===== config.mk =====
export PLATFORM = ihp-sg13g2
export DESIGN_NAME = leaf_router_fifo
export DESIGN_NICKNAME = d
export VERILOG_FILES = /design/src/rtl/leaf_router_fifo.sv
export SDC_FILE = /design/constraint.sdc
export NUM_CORES = 1
export LEC_CHECK = 0
export BUFFER_PORTS_ARGS = -buffer_cell sg13g2_buf_2
export CORE_MARGIN = 25
export CORE_UTILIZATION = 60
export DETAILED_ROUTE_END_ITERATION = 6
export GPL_TIMING_DRIVEN = 0
export MAX_ROUTING_LAYER = Metal4
export PLACE_DENSITY = 0.82
export SLEW_MARGIN = 0
export SYNTH_ARGS = -nofsm -noshare
export SYNTH_HDL_FRONTEND = slang
export SYNTH_SLANG_ARGS = --single-unit

===== constraint.sdc =====
create_clock -name clk -period 3.25 [get_ports clk]
set_clock_uncertainty 0.1 [all_clocks]
set_input_delay 0.4875 -clock clk [delete_from_list [all_inputs] [get_ports clk]]
set_output_delay 0.4875 -clock clk [all_outputs]
set_load 0.01 [all_outputs]

===== src/rtl/leaf_router_fifo.sv =====
// Leaf router for one GPU group: one GPU port and NUM_SPINES spine ports,
// each with an ingress FIFO of {dest_addr, data}. The GPU FIFO feeds the
// spine egresses by dest select bits. Local-group heads from every FIFO
// compete round-robin for the GPU egress. Remote-group spine flits are
// dropped and counted.
module leaf_router_fifo #(
  parameter int          DWIDTH     = 16,
  parameter int          FIFO_DEPTH = 8,
  parameter int          NUM_SPINES = 4,
  parameter logic [3:0]  GROUP_ID   = 4'b1000,
  parameter int          SSEL_W     = (NUM_SPINES > 1) ? $clog2(NUM_SPINES) : 1,
  parameter int          GW         = $clog2(NUM_SPINES + 1)
) (
  input  logic                         clk,
  input  logic                         reset,
  input  logic [DWIDTH-1:0]            gpu_in_data,
  input  logic                         gpu_in_valid,
  output logic                         gpu_in_ready,
  input  logic [5:0]                   gpu_dest_addr,
  output logic [DWIDTH-1:0]            gpu_out_data,
  output logic                         gpu_out_valid,
  input  logic                         gpu_out_ready,
  input  logic [NUM_SPINES*DWIDTH-1:0] spine_in_data,
  input  logic [NUM_SPINES-1:0]        spine_in_valid,
  output logic [NUM_SPINES-1:0]        spine_in_ready,
  input  logic [NUM_SPINES*6-1:0]      spine_dest_addr,
  output logic [NUM_SPINES*DWIDTH-1:0] spine_out_data,
  output logic [NUM_SPINES-1:0]        spine_out_valid,
  input  logic [NUM_SPINES-1:0]        spine_out_ready,
  output logic [NUM_SPINES-1:0]        spine_fifo_full,
  output logic [NUM_SPINES-1:0]        spine_fifo_empty,
  output logic                         gpu_fifo_full,
  output logic                         gpu_fifo_empty,
  output logic [7:0]                   drop_count,
  output logic                         crossbar_busy,
  output logic [GW-1:0]                current_grant
);

  // FIFO index NUM_SPINES is the GPU ingress; indices below are spines.
  localparam int NF      = NUM_SPINES + 1;
  localparam int GPU_IDX = NUM_SPINES;
  localparam int AW      = $clog2(FIFO_DEPTH);
  localparam int CW      = AW + 1;
  localparam int EW      = DWIDTH + 6;

  // FIFO state
  logic [EW-1:0] mem_q      [NF][FIFO_DEPTH];
  logic [AW-1:0] wr_ptr_q   [NF];
  logic [AW-1:0] wr_ptr_d   [NF];
  logic [AW-1:0] rd_ptr_q   [NF];
  logic [AW-1:0] rd_ptr_d   [NF];
  logic [CW-1:0] count_q    [NF];
  logic [CW-1:0] count_d    [NF];

  // Egress and arbiter state
  logic [DWIDTH-1:0]     gpu_out_data_q, gpu_out_data_d;
  logic                  gpu_out_valid_q, gpu_out_valid_d;
  logic [DWIDTH-1:0]     spine_out_data_q [NUM_SPINES];
  logic [DWIDTH-1:0]     spine_out_data_d [NUM_SPINES];
  logic [NUM_SPINES-1:0] spine_out_valid_q, spine_out_valid_d;
  logic [GW-1:0]         rr_q, rr_d;
  logic [GW-1:0]         current_grant_q, current_grant_d;
  logic [7:0]            drop_count_q, drop_count_d;

  // Combinational datapath
  logic [NF-1:0]         in_valid, full, empty, push, pop, head_local, req;
  logic [EW-1:0]         in_entry [NF];
  logic [EW-1:0]         head     [NF];
  logic [NUM_SPINES-1:0] drop, spine_load_ok;
  logic                  gpu_load_ok, gpu_to_spine;
  logic [SSEL_W-1:0]     gpu_sel;
  logic                  grant_valid;
  logic [GW-1:0]         grant_idx;
  logic [GW:0]           arb_sum;
  logic [GW-1:0]         arb_idx;
  logic [8:0]            drop_sum;
  logic                  spine_sel_unused;

  // Gather ingress ports into FIFO-indexed entries and derive FIFO status.
  always_comb begin
    // NOTE: every signal gets a default at the top of an always_comb so no
    // path leaves it unassigned, which would otherwise infer a latch.
    spine_sel_unused = 1'b0;
    for (int f = 0; f < NF; f++) begin
      if (f < NUM_SPINES) begin
        in_valid[f] = spine_in_valid[f];
        in_entry[f] = {spine_dest_addr[f*6 +: 6], spine_in_data[f*DWIDTH +: DWIDTH]};
      end else begin
        in_valid[f] = gpu_in_valid;
        in_entry[f] = {gpu_dest_addr, gpu_in_data};
      end
      full[f]       = (count_q[f] == CW'(FIFO_DEPTH));
      empty[f]      = (count_q[f] == '0);
      push[f]       = in_valid[f] && !full[f];
      head[f]       = mem_q[f][rd_ptr_q[f]];
      head_local[f] = (head[f][EW-1 -: 4] == GROUP_ID);
      req[f]        = !empty[f] && head_local[f];
    end
    // Spine heads never use their select bits; only the group matters.
    for (int i = 0; i < NUM_SPINES; i++) begin
      spine_sel_unused = spine_sel_unused ^ (^head[i][DWIDTH +: 2]);
    end
  end

  // Routing decisions: drops, GPU-to-spine forwarding and the egress arbiter.
  always_comb begin
    gpu_load_ok   = !gpu_out_valid_q || gpu_out_ready;
    spine_load_ok = ~spine_out_valid_q | spine_out_ready;
    for (int i = 0; i < NUM_SPINES; i++) begin
      drop[i] = !empty[i] && !head_local[i];
    end
    gpu_sel      = (NUM_SPINES == 1) ? '0 : head[GPU_IDX][DWIDTH +: SSEL_W];
    // A remote GPU head waits in place until its spine stage can load.
    gpu_to_spine = !empty[GPU_IDX] && !head_local[GPU_IDX] && spine_load_ok[gpu_sel];

    // Round-robin search starting at the pointer; first requester wins.
    grant_valid = 1'b0;
    grant_idx   = '0;
    arb_sum     = '0;
    arb_idx     = '0;
    for (int k = 0; k < NF; k++) begin
      arb_sum = {1'b0, rr_q} + (GW+1)'(k);
      if (arb_sum >= (GW+1)'(NF)) arb_sum = arb_sum - (GW+1)'(NF);
      arb_idx = arb_sum[GW-1:0];
      if (gpu_load_ok && !grant_valid && req[arb_idx]) begin
        grant_valid = 1'b1;
        grant_idx   = arb_idx;
      end
    end

    for (int f = 0; f < NUM_SPINES; f++) begin
      pop[f] = drop[f] || (grant_valid && grant_idx == GW'(f));
    end
    pop[GPU_IDX] = (grant_valid && grant_idx == GW'(GPU_IDX)) || gpu_to_spine;
  end

  // Next-state for FIFO pointers and occupancy; pointers wrap naturally.
  always_comb begin
    for (int f = 0; f < NF; f++) begin
      wr_ptr_d[f] = wr_ptr_q[f] + AW'(push[f]);
      rd_ptr_d[f] = rd_ptr_q[f] + AW'(pop[f]);
      count_d[f]  = count_q[f] + CW'(push[f]) - CW'(pop[f]);
    end
  end

  // Next-state for egress registers, arbiter pointer and drop counter.
  always_comb begin
    gpu_out_valid_d = gpu_out_valid_q;
    gpu_out_data_d  = gpu_out_data_q;
    if (gpu_load_ok) begin
      gpu_out_valid_d = grant_valid;
      if (grant_valid) gpu_out_data_d = head[grant_idx][DWIDTH-1:0];
    end
    rr_d            = rr_q;
    current_grant_d = current_grant_q;
    if (grant_valid) begin
      rr_d            = (grant_idx == GW'(GPU_IDX)) ? '0 : grant_idx + GW'(1);
      current_grant_d = grant_idx;
    end

    for (int s = 0; s < NUM_SPINES; s++) begin
      spine_out_valid_d[s] = spine_out_valid_q[s];
      spine_out_data_d[s]  = spine_out_data_q[s];
      if (spine_load_ok[s]) begin
        spine_out_valid_d[s] = gpu_to_spine && (gpu_sel == SSEL_W'(s));
        if (spine_out_valid_d[s]) spine_out_data_d[s] = head[GPU_IDX][DWIDTH-1:0];
      end
    end

    // Same-cycle drops add up before saturating at 255.
    drop_sum = {1'b0, drop_count_q};
    for (int i = 0; i < NUM_SPINES; i++) begin
      drop_sum = drop_sum + 9'(drop[i]);
    end
    drop_count_d = (drop_sum > 9'd255) ? 8'hFF : drop_sum[7:0];
  end

  // FIFO storage write port.
  always_ff @(posedge clk) begin
    // NOTE: the storage array is deliberately not reset; emptiness is
    // tracked by the counters, so stale entries are never read.
    for (int f = 0; f < NF; f++) begin
      if (push[f]) mem_q[f][wr_ptr_q[f]] <= in_entry[f];
    end
  end

  // Control and egress registers with synchronous active-low reset.
  always_ff @(posedge clk) begin
    // NOTE: sequential state uses non-blocking assignments so every flop
    // samples pre-edge values regardless of statement order.
    if (!reset) begin
      for (int f = 0; f < NF; f++) begin
        wr_ptr_q[f] <= '0;
        rd_ptr_q[f] <= '0;
        count_q[f]  <= '0;
      end
      for (int s = 0; s < NUM_SPINES; s++) spine_out_data_q[s] <= '0;
      spine_out_valid_q <= '0;
      gpu_out_valid_q   <= 1'b0;
      gpu_out_data_q    <= '0;
      rr_q              <= '0;
      current_grant_q   <= '0;
      drop_count_q      <= '0;
    end else begin
      for (int f = 0; f < NF; f++) begin
        wr_ptr_q[f] <= wr_ptr_d[f];
        rd_ptr_q[f] <= rd_ptr_d[f];
        count_q[f]  <= count_d[f];
      end
      for (int s = 0; s < NUM_SPINES; s++) spine_out_data_q[s] <= spine_out_data_d[s];
      spine_out_valid_q <= spine_out_valid_d;
      gpu_out_valid_q   <= gpu_out_valid_d;
      gpu_out_data_q    <= gpu_out_data_d;
      rr_q              <= rr_d;
      current_grant_q   <= current_grant_d;
      drop_count_q      <= drop_count_d;
    end
  end

  // Drive output ports from registered state.
  always_comb begin
    for (int s = 0; s < NUM_SPINES; s++) begin
      spine_out_data[s*DWIDTH +: DWIDTH] = spine_out_data_q[s];
    end
  end

  assign spine_out_valid  = spine_out_valid_q;
  assign gpu_out_valid    = gpu_out_valid_q;
  assign gpu_out_data     = gpu_out_data_q;
  assign spine_in_ready   = ~full[NUM_SPINES-1:0];
  assign spine_fifo_full  = full[NUM_SPINES-1:0];
  assign spine_fifo_empty = empty[NUM_SPINES-1:0];
  assign gpu_in_ready     = !full[GPU_IDX];
  assign gpu_fifo_full    = full[GPU_IDX];
  assign gpu_fifo_empty   = empty[GPU_IDX];
  assign drop_count       = drop_count_q;
  assign current_grant    = current_grant_q;
  assign crossbar_busy    = !(&empty) || gpu_out_valid_q || (|spine_out_valid_q);

endmodule


==> results.yml, run 1 <==
status:
  status: "finished, violations left"
  violations: "fanout limit"
worst_setup_path:
  critPathRequiredTime_ns: 3.39
  arrival_ns: 3.31
  critPathMostFrequentCell: "buf_8"
  worstSetupEndpointType: "register"
  cp_max_fo: 8
  crit_type: "register to register"
  slowest_stage: "mux4_1"
  slowest_delay_ns: 0.33
  worstPathCellList: "buf_2, buf_4, buf_4, mux4_1, a22oi_1, buf_1, nand3b_1, and3_1, buf_4, nand2_1, a221oi_1, nor2b_2, nor3_2, buf_8, buf_8, buf_8, buf_8, mux4_1, a221oi_1"
  start_kind: "register"
finish:
  multi_input_area_um2: 31300
  fillers: 5114
  seq_area_um2: 47300
  fin_nets: 5024
  final_util: 0.740
  diodes: 0
  final_cell_area_um2: 100000
  area_growth_pct: 21.7
  drive_gt1_frac: 0.0876
route:
  num_vias: 30000
  viasPerCell: 6.11
  routedWlPerCell_um: 35.2
  route.detailed.drc: 0
  ant_nets: 0
  drt-initial-drc-count: 1877
  routed_wl_mm: 173
  dr.pass1.iters: 5
yosys:
  synth-seq-area-share: 0.573
  synth.distinct_cells: 40
  avgSynthCellArea_um2: 24.0
  synthTopCellsByArea: "dfrbpq_1 57%, mux2_1 19%, mux4_1 8.4%, buf_1 3.1%, nor2_1 1.3%"
  synthTopCellsByCount: "965 x dfrbpq_1, 847 x mux2_1, 355 x buf_1, 182 x mux4_1, 149 x nor2_1"
  syn_inst: 3434
  synth_top_cell_area_share: 0.573
  syn_area_um2: 82500
  ys_warn_count: 5
  synth.most_common_cell: "dfrbpq_1"
  synth_top_area_cell: "dfrbpq_1"
  synth_seq_cells: 965
  ys.flop_type: "dfrbpq_1"
cts:
  hold_buffers: 0
  clock_sinks: 965
  clockBufferDepth: 4
  cts_tree: "done"
  cts_buffers: 170
  clkLatencyLatePin_ns: 0.41
  clk_pin_slew_ns: 0.02
  htreeDepth: 5
  cts-root-buf: "buf_16"
sta:
  drv_fanout: 1
  slew_headroom: 0.796
  final.min_clock_period_ns: 3.17
  setup_ws_ns: 0.0817
  tightest_slew_ns: 0.512
  finalHoldViolations: 0
  slew_violations: 0
  fin_tns_setup_ns: 0
  setup_viol_count_final: 0
  fmax_ghz: 0.316
  post-route-period-util: 0.975
pwr:
  worst_ir_drop_vdd_mv: 16.0
  combPwrFrac: 0.259
  powerDensity_nw_per_um2: 438
  p_int_uw: 33700
  switching_share: 0.235
  p_seq_frac: 0.475
  p_sw_uw: 10300
  power_leakage_uw: 3.01
  pwr-share-clk: 0.266
placement:
  port_buffers: 121
  placed_cell_area_um2: 92000
  dp_hpwl_mm: 130
  place_congestion: 0.688
  dp_slack_ns: -0.739
die:
  die_h_um: 421
  die_w_um: 421
  n_tap_cell: 0
  dieArea_um2: 177000
  initial_utilization: 0.608
  num_rows: 97
  core_area_um2: 136000
  pin_count: 234
global_routing:
  antenna_found_initial: 1
  grt_usage: 0.171
  grt_overflow: 0
  grt_max_degree: 17
  grt_pass1_vias: 31600
  grt_pass1_wl_mm: 252
min_path:
  hold_path_class: "register to register"
run:
  maxCapViolCount: 0
==> stage by stage <==
step	hold WS, ns	std cells	total power [µW]
floorplan	0.173	4398	28300
global placement	0.181	4519	31200
detailed placement	0.183	4705	31800
CTS	0.125	4896	43600
global route	0.136	4908	45300
finish	0.195	4908	44000
==> worst paths after layout <==
kind | cells past startpoint | to | startpoint | slack [ns]
hold / removal | 2 | spine_out_data_q[2][7] | spine_out_data_q[2][7] | 0.20
setup reg to reg | 19 | gpu_out_data[8] | rd_ptr_q[0][1] | 0.08
setup / recovery | 19 | gpu_out_data[8] | rd_ptr_q[0][1] | 0.08
hold reg to reg | 2 | spine_out_data_q[2][7] | spine_out_data_q[2][7] | 0.20
==> flip-flops by register name, indices dropped and copies added (netlist names) <==
signal,count
count_q,20
mem_q,816
rr_q,3
spine_out_data_q,64
wr_ptr_q,15
current_grant,3
gpu_out_data,16
spine_out_valid,4
drop_count,8
rd_ptr_q,15
gpu_out_valid,1
==> cells in the final DEF, fill, tap and decap left out, drive strengths merged <==
master / instances
nor2: 150
nor3: 90
and3: 12
mux2: 847
or2: 11
nand3b: 10
or4: 15
a22oi: 15
xor2: 5
o21ai: 75
nor4: 29
dfrbpq: 965
nand4: 17
mux4: 182
nand3: 36
nand2: 76
and4: 5
xnor2: 25
inv: 80
a221oi: 31
and2: 84
buf: 931
nor2b: 67
or3: 10
a21oi: 108
nand2b: 48
a21o: 19
tiehi: 965
==> worst max-delay path: cells and delay by family (launching register included) <==
kind | cells | cell delay, ns
multiplexers | 2 | 0.59
AND/OR/NAND/NOR | 5 | 0.61
buffers and inverters | 9 | 1.03
flip-flops | 1 | 0.17
AO/OA/AOI/OAI | 3 | 0.49
==> per-layer routing <==
layer	part of all wire	wire length, µm	up-vias	GRT usage
Metal5	0	0	-	-
Metal4	0.035	6000	0	0.00393
Metal3	0.45	77000	806	0.200
Metal2	0.52	89500	14100	0.301
Metal1	-	-	15100	-
==> what timing repair did <==
item,4_1_cts,5_1_grt
setup buffers,14,13
pin swaps,12,13
gates cloned,0,0
setup endpoints to repair,48,43
resized for setup,30,18
==> layout make-up <==
class | instances | area share
tie cells | 965 | 0.0697
plain buffers | 419 | 0.0350
multi-input cells | 1967 | 0.312
repair buffers | 334 | 0.0283
flip-flops and latches | 965 | 0.471
clock buffers | 178 | 0.0801
inverters | 80 | 0.00451
==> cell families (layout without fill, tap and decap cells) <==
family	after synthesis	in the layout	share of synthesized area
AO/OA/AOI/OAI	248	248	0.0307
XOR/XNOR	30	30	0.00528
buffers and inverters	501	1011	0.0482
flip-flops	965	965	0.573
multiplexers	1029	1029	0.270
other	1	965	0.0000879
AND/OR/NAND/NOR	660	660	0.0729
==> power groups by stage <==
stage	combinational, µW	clock, µW	sequential (µW)
finish	11400	11700	20900
global route	12100	12100	21000
CTS	11100	11700	20900
detailed placement	10800	0	20900
global placement	10300	0	20900
floorplan	7690	0	20600
Note: power is estimated with default switching activity, not from simulation.
==> run 2, diff against run 1 <==
--- a/config.mk
+++ b/config.mk
@@ -9,7 +9,6 @@
 export CORE_MARGIN = 25
 export CORE_UTILIZATION = 60
 export DETAILED_ROUTE_END_ITERATION = 6
-export GPL_TIMING_DRIVEN = 0
 export MAX_ROUTING_LAYER = Metal4
 export PLACE_DENSITY = 0.82
 export SLEW_MARGIN = 0
==> results.yml, run 2 (synthesis gave the netlist of run 1 again) <==
status:
  status: "finished, violations left"
  violations: "fanout limit"
die:
  die_w_um: 421
  core_area_um2: 136000
  dieArea_um2: 177000
  initial_utilization: 0.608
  num_rows: 97
  n_tap_cell: 0
  pin_count: 234
  die_h_um: 421
pwr:
  powerDensity_nw_per_um2: 435
  totalPowerFinal_uw: 42700
  power_leakage_uw: 3.12
  worst_ir_drop_vdd_mv: 22.2
finish:
  diodes: 0
  drive_gt1_frac: 0.0954
  final_cell_mix: "965 x dfrbpq_1, 965 x tiehi, 847 x mux2_1"
  final_util: 0.724
  fin_nets: 4781
  fillers: 5267
  area_growth_pct: 19.0
  largest_register_ffs: 816
sta:
  fmax_ghz: 0.317
  post-route-period-util: 0.970
  holdWs_ns: 0.191
  slew_violations: 0
  final.min_clock_period_ns: 3.15
  tightest_slew_ns: 0.605
  slew_headroom: 0.759
  finalHoldViolations: 0
  setup_viol_count_final: 0
  drv_fanout: 1
placement:
  port_buffers: 225
  dp_hpwl_mm: 118
  place_congestion: 0.691
global_routing:
  busiest_layer: "Metal2"
  grt_pass1_wl_mm: 234
  grt_max_degree: 17
  grt_overflow: 0
  antenna_found_initial: 1
  grt_usage: 0.156
  grt_pass1_vias: 30300
  grt_use_metal3: 0.181
  use_metal4: 0.00398
  grtUsagemetal2: 0.277
min_path:
  hold_path_class: "register to register"
worst_setup_path:
  start_kind: "register"
  crit_type: "register to register"
  cp_max_fo: 8
  arrival_ns: 3.31
  worstSetupEndpointType: "register"
  critPathRequiredTime_ns: 3.41
route:
  dr.pass1.iters: 5
  ant_nets: 0
  viasPerCell: 6.07
  routedWlPerCell_um: 33.9
  route.detailed.drc: 0
  num_vias: 28300
  routed_wl_mm: 158
  wl_metal4_mm: 4.62
  metal3_length_mm: 70.2
  wl_metal2_mm: 83.2
  drt-initial-drc-count: 1522
cts:
  cts-root-buf: "buf_16"
  hold_buffers: 0
  clkLatencyLatePin_ns: 0.41
  cts_tree: "done"
  cts_buffers: 170
  clockBufferDepth: 4
  clk_pin_slew_ns: 0.02
  clock_sinks: 965
  htreeDepth: 5
run:
  maxCapViolCount: 0
## run 2: area by class of cell
class                           count  area, µm²  share of cell area
Sequential cell                   965      47300               0.481
Inverter                           80        450             0.00458
Clock buffer                      178       8050              0.0820
Timing Repair Buffer              510       4140              0.0422
Multi-Input combinational cell   1967      31300               0.319
Tie cell                          965       7000              0.0713
## run 2: what timing repair did
action | in CTS | in global routing
setup buffers | 0 | 13
hold endpoints to repair | 0 | 0
setup endpoints to repair | 0 | 27
gates resized for setup | 0 | 1
## run 2: routing by layer
layer | share of wire | vias up
Metal5 | 0 | -
Metal3 | 0.44 | 565
Metal1 | - | 14600
Metal2 | 0.53 | 13200
Metal4 | 0.029 | 0
## run 2: per-stage QoR
step / setup WS [ns] / setup TNS [ns] / area [µm²] / std cells
floorplan: 0.831 / 0 / 89500 / 4398
global placement: 0.243 / 0 / 90100 / 4474
detailed placement: 0.198 / 0 / 90100 / 4474
CTS: 0.141 / 0 / 98100 / 4652
global route: -0.00371 / -0.00371 / 98200 / 4665
finish: 0.0986 / 0 / 98200 / 4665
## run 2: where the power goes
part / switching (µW) / internal, µW
clock network: 3740 / 7940
logic: 5010 / 5150
registers: 1070 / 19800
## run 2: final timing paths
kind                                              from                endpoint  slack, ns  depth (start not counted)
worst max register to register          rd_ptr_q[0][3]         gpu_out_data[1]        0.1                         15
worst min register to register  spine_out_data_q[2][3]  spine_out_data_q[2][3]       0.19                          2
worst max-delay path                    rd_ptr_q[0][3]         gpu_out_data[1]        0.1                         15
worst min-delay path            spine_out_data_q[2][3]  spine_out_data_q[2][3]       0.19                          2
## run 2: worst max-delay path, cell delays in order (launching register included)
cell and delay (ns):
dfrbpq_1 0.28, inv_2 0.15, nor4_1 0.25, or4_1 0.16
nand4_1 0.22, a221oi_1 0.24, nand3_1 0.20, buf_1 0.14
nand2_1 0.05, a221oi_1 0.06, nor2b_2 0.13, nor3_2 0.23
buf_4 0.24, buf_2 0.16, mux4_1 0.25, a221oi_1 0.14
==> run 3, diff against run 2 <==
==> constraint.sdc (replaced) <==
create_clock -name clk -period 3.4 [get_ports clk]
set_clock_uncertainty 0.1 [all_clocks]
set_input_delay 0.51 -clock clk [delete_from_list [all_inputs] [get_ports clk]]
set_output_delay 0.51 -clock clk [all_outputs]
set_load 0.01 [all_outputs]
==> results.yml, run 3 (synthesis gave the netlist of run 1 again) <==
global_routing:
  grt_usage: 0.155
  grt_pass1_wl_mm: 232
  antenna_found_initial: 1
  grt_max_degree: 17
  grt_overflow: 0
  grt_pass1_vias: 30000
worst_setup_path:
  crit_type: "register to register"
  critPathMostFrequentCell: "buf_1"
  slowest_stage: "nand4_1"
  cp_top_family: "simple AND/OR/NAND/NOR gates"
  start_kind: "register"
  path_buf_inv: 5
  worstPathCellList: "buf_1, nand2_1, nor4_1, or4_1, nand4_1, a22oi_1, nand3_1, buf_1, a221oi_1, a21o_1, a221oi_1, buf_2, buf_1, buf_1, o21ai_1, and3_1, a21o_1"
  slowest_delay_ns: 0.31
  arrival_ns: 3.36
  worstSetupEndpointType: "register"
  critPathRequiredTime_ns: 3.58
  cp_max_fo: 8
placement:
  port_buffers: 225
  placed_cell_area_um2: 90000
  place_inst: 4466
  dp_hpwl_mm: 117
  place_congestion: 0.690
sta:
  post-route-period-util: 0.938
  drv_fanout: 1
  finalHoldViolations: 0
  rsz0062_at_grt: "no"
  setup_viol_count_final: 0
  fin_tns_setup_ns: 0
  slew_violations: 0
  final.min_clock_period_ns: 3.19
  slew_headroom: 0.767
  tightest_slew_ns: 0.584
  fmax_ghz: 0.314
die:
  num_rows: 97
  core_area_um2: 136000
  n_tap_cell: 0
  pin_count: 234
  dieArea_um2: 177000
  initial_utilization: 0.608
  die_h_um: 421
  die_w_um: 421
route:
  routedWlPerCell_um: 33.7
  drt-initial-drc-count: 1630
  routed_wl_mm: 156
  ant_nets: 0
  dr.pass1.iters: 5
  num_vias: 28100
  route.detailed.drc: 0
  wl_metal4_mm: 4.11
  wl_metal2_mm: 83.1
  viasPerCell: 6.05
  metal3_length_mm: 69.3
finish:
  fillers: 5228
  area_growth_pct: 18.8
  multi_input_area_um2: 31300
  layoutNonFillerInstCount: 4647
  final_cell_mix: "965 x dfrbpq_1, 965 x tiehi, 847 x mux2_1"
  fin_nets: 4763
  seq_area_um2: 47300
  drive_gt1_frac: 0.0943
  largest_register_ffs: 816
  final_cell_area_um2: 98100
  diodes: 0
  final_util: 0.723
pwr:
  worst_ir_drop_vdd_mv: 17.3
  power_leakage_uw: 3.14
  powerDensity_nw_per_um2: 416
cts:
  clockBufferDepth: 4
  clock_sinks: 965
  cts_tree: "done"
  htreeDepth: 5
  clk_pin_slew_ns: 0.02
  clkLatencyLatePin_ns: 0.40
  cts-root-buf: "buf_16"
  cts_buffers: 170
min_path:
  hold_path_class: "register to register"
run:
  maxCapViolCount: 0
status:
  violations: "fanout limit"
  status: "finished, violations left"
[run 3: cell types whose count changed in the layout (fill, tap and decap cells not counted), sizes merged]
cell,delta
buf,-18
[run 3: path summary, 6_finish.rpt]
path	startpoint	to	slack (ns)	cells after the start
max	rd_ptr_q[0][9]	count_q[0][14]	0.21	17
max reg2reg	rd_ptr_q[0][9]	count_q[0][14]	0.21	17
min	mem_q[0][263]	mem_q[0][263]	0.19	2
min reg2reg	mem_q[0][263]	mem_q[0][263]	0.19	2
[run 3: repair_timing]
action                                  4_1_cts  5_1_grt
hold buffers                                  0        0
resized for setup                             0        1
setup buffers                                 0        3
endpoints found under the setup margin        0       34
[run 3: cell type report]
cell class,instances,area share
Sequential cell,965,0.482
Multi-Input combinational cell,1967,0.319
Clock buffer,178,0.0821
Tie cell,965,0.0714
Timing Repair Buffer,492,0.0407
Inverter,80,0.00459
[run 3: power breakdown]
part	switching, µW	internal [µW]
registers	1020	18900
clock network	3560	7590
logic	4770	4870
[run 3: worst register-to-register path: stages (launching register included)]
cell and delay [ns]:
dfrbpq_1 0.20, buf_1 0.18, nand2_1 0.10, nor4_1 0.17, or4_1 0.17, nand4_1 0.31
a22oi_1 0.22, nand3_1 0.16, buf_1 0.15, a221oi_1 0.16, a21o_1 0.12, a221oi_1 0.09
buf_2 0.12, buf_1 0.13, buf_1 0.19, o21ai_1 0.23, and3_1 0.17, a21o_1 0.10
[run 3: layer usage]
| metal | vias to the layer above | share of wire | global-route usage |
|---|---|---|---|
| Metal2 | 13100 | 0.53 | 0.277 |
| Metal3 | 525 | 0.44 | 0.179 |
| Metal1 | 14500 | - | - |
| Metal4 | 0 | 0.026 | 0.00289 |
| Metal5 | - | 0 | - |
[run 3: through the flow]
| step | total power, µW | hold WS [ns] | setup WS, ns |
|---|---|---|---|
| finish | 40800 | 0.193 | 0.211 |
| global route | 42000 | 0.154 | 0.0114 |
| CTS | 40700 | 0.142 | 0.113 |
| detailed placement | 29500 | 0.188 | 0.148 |
| global placement | 29200 | 0.181 | 0.216 |
| floorplan | 27000 | 0.173 | 0.981 |
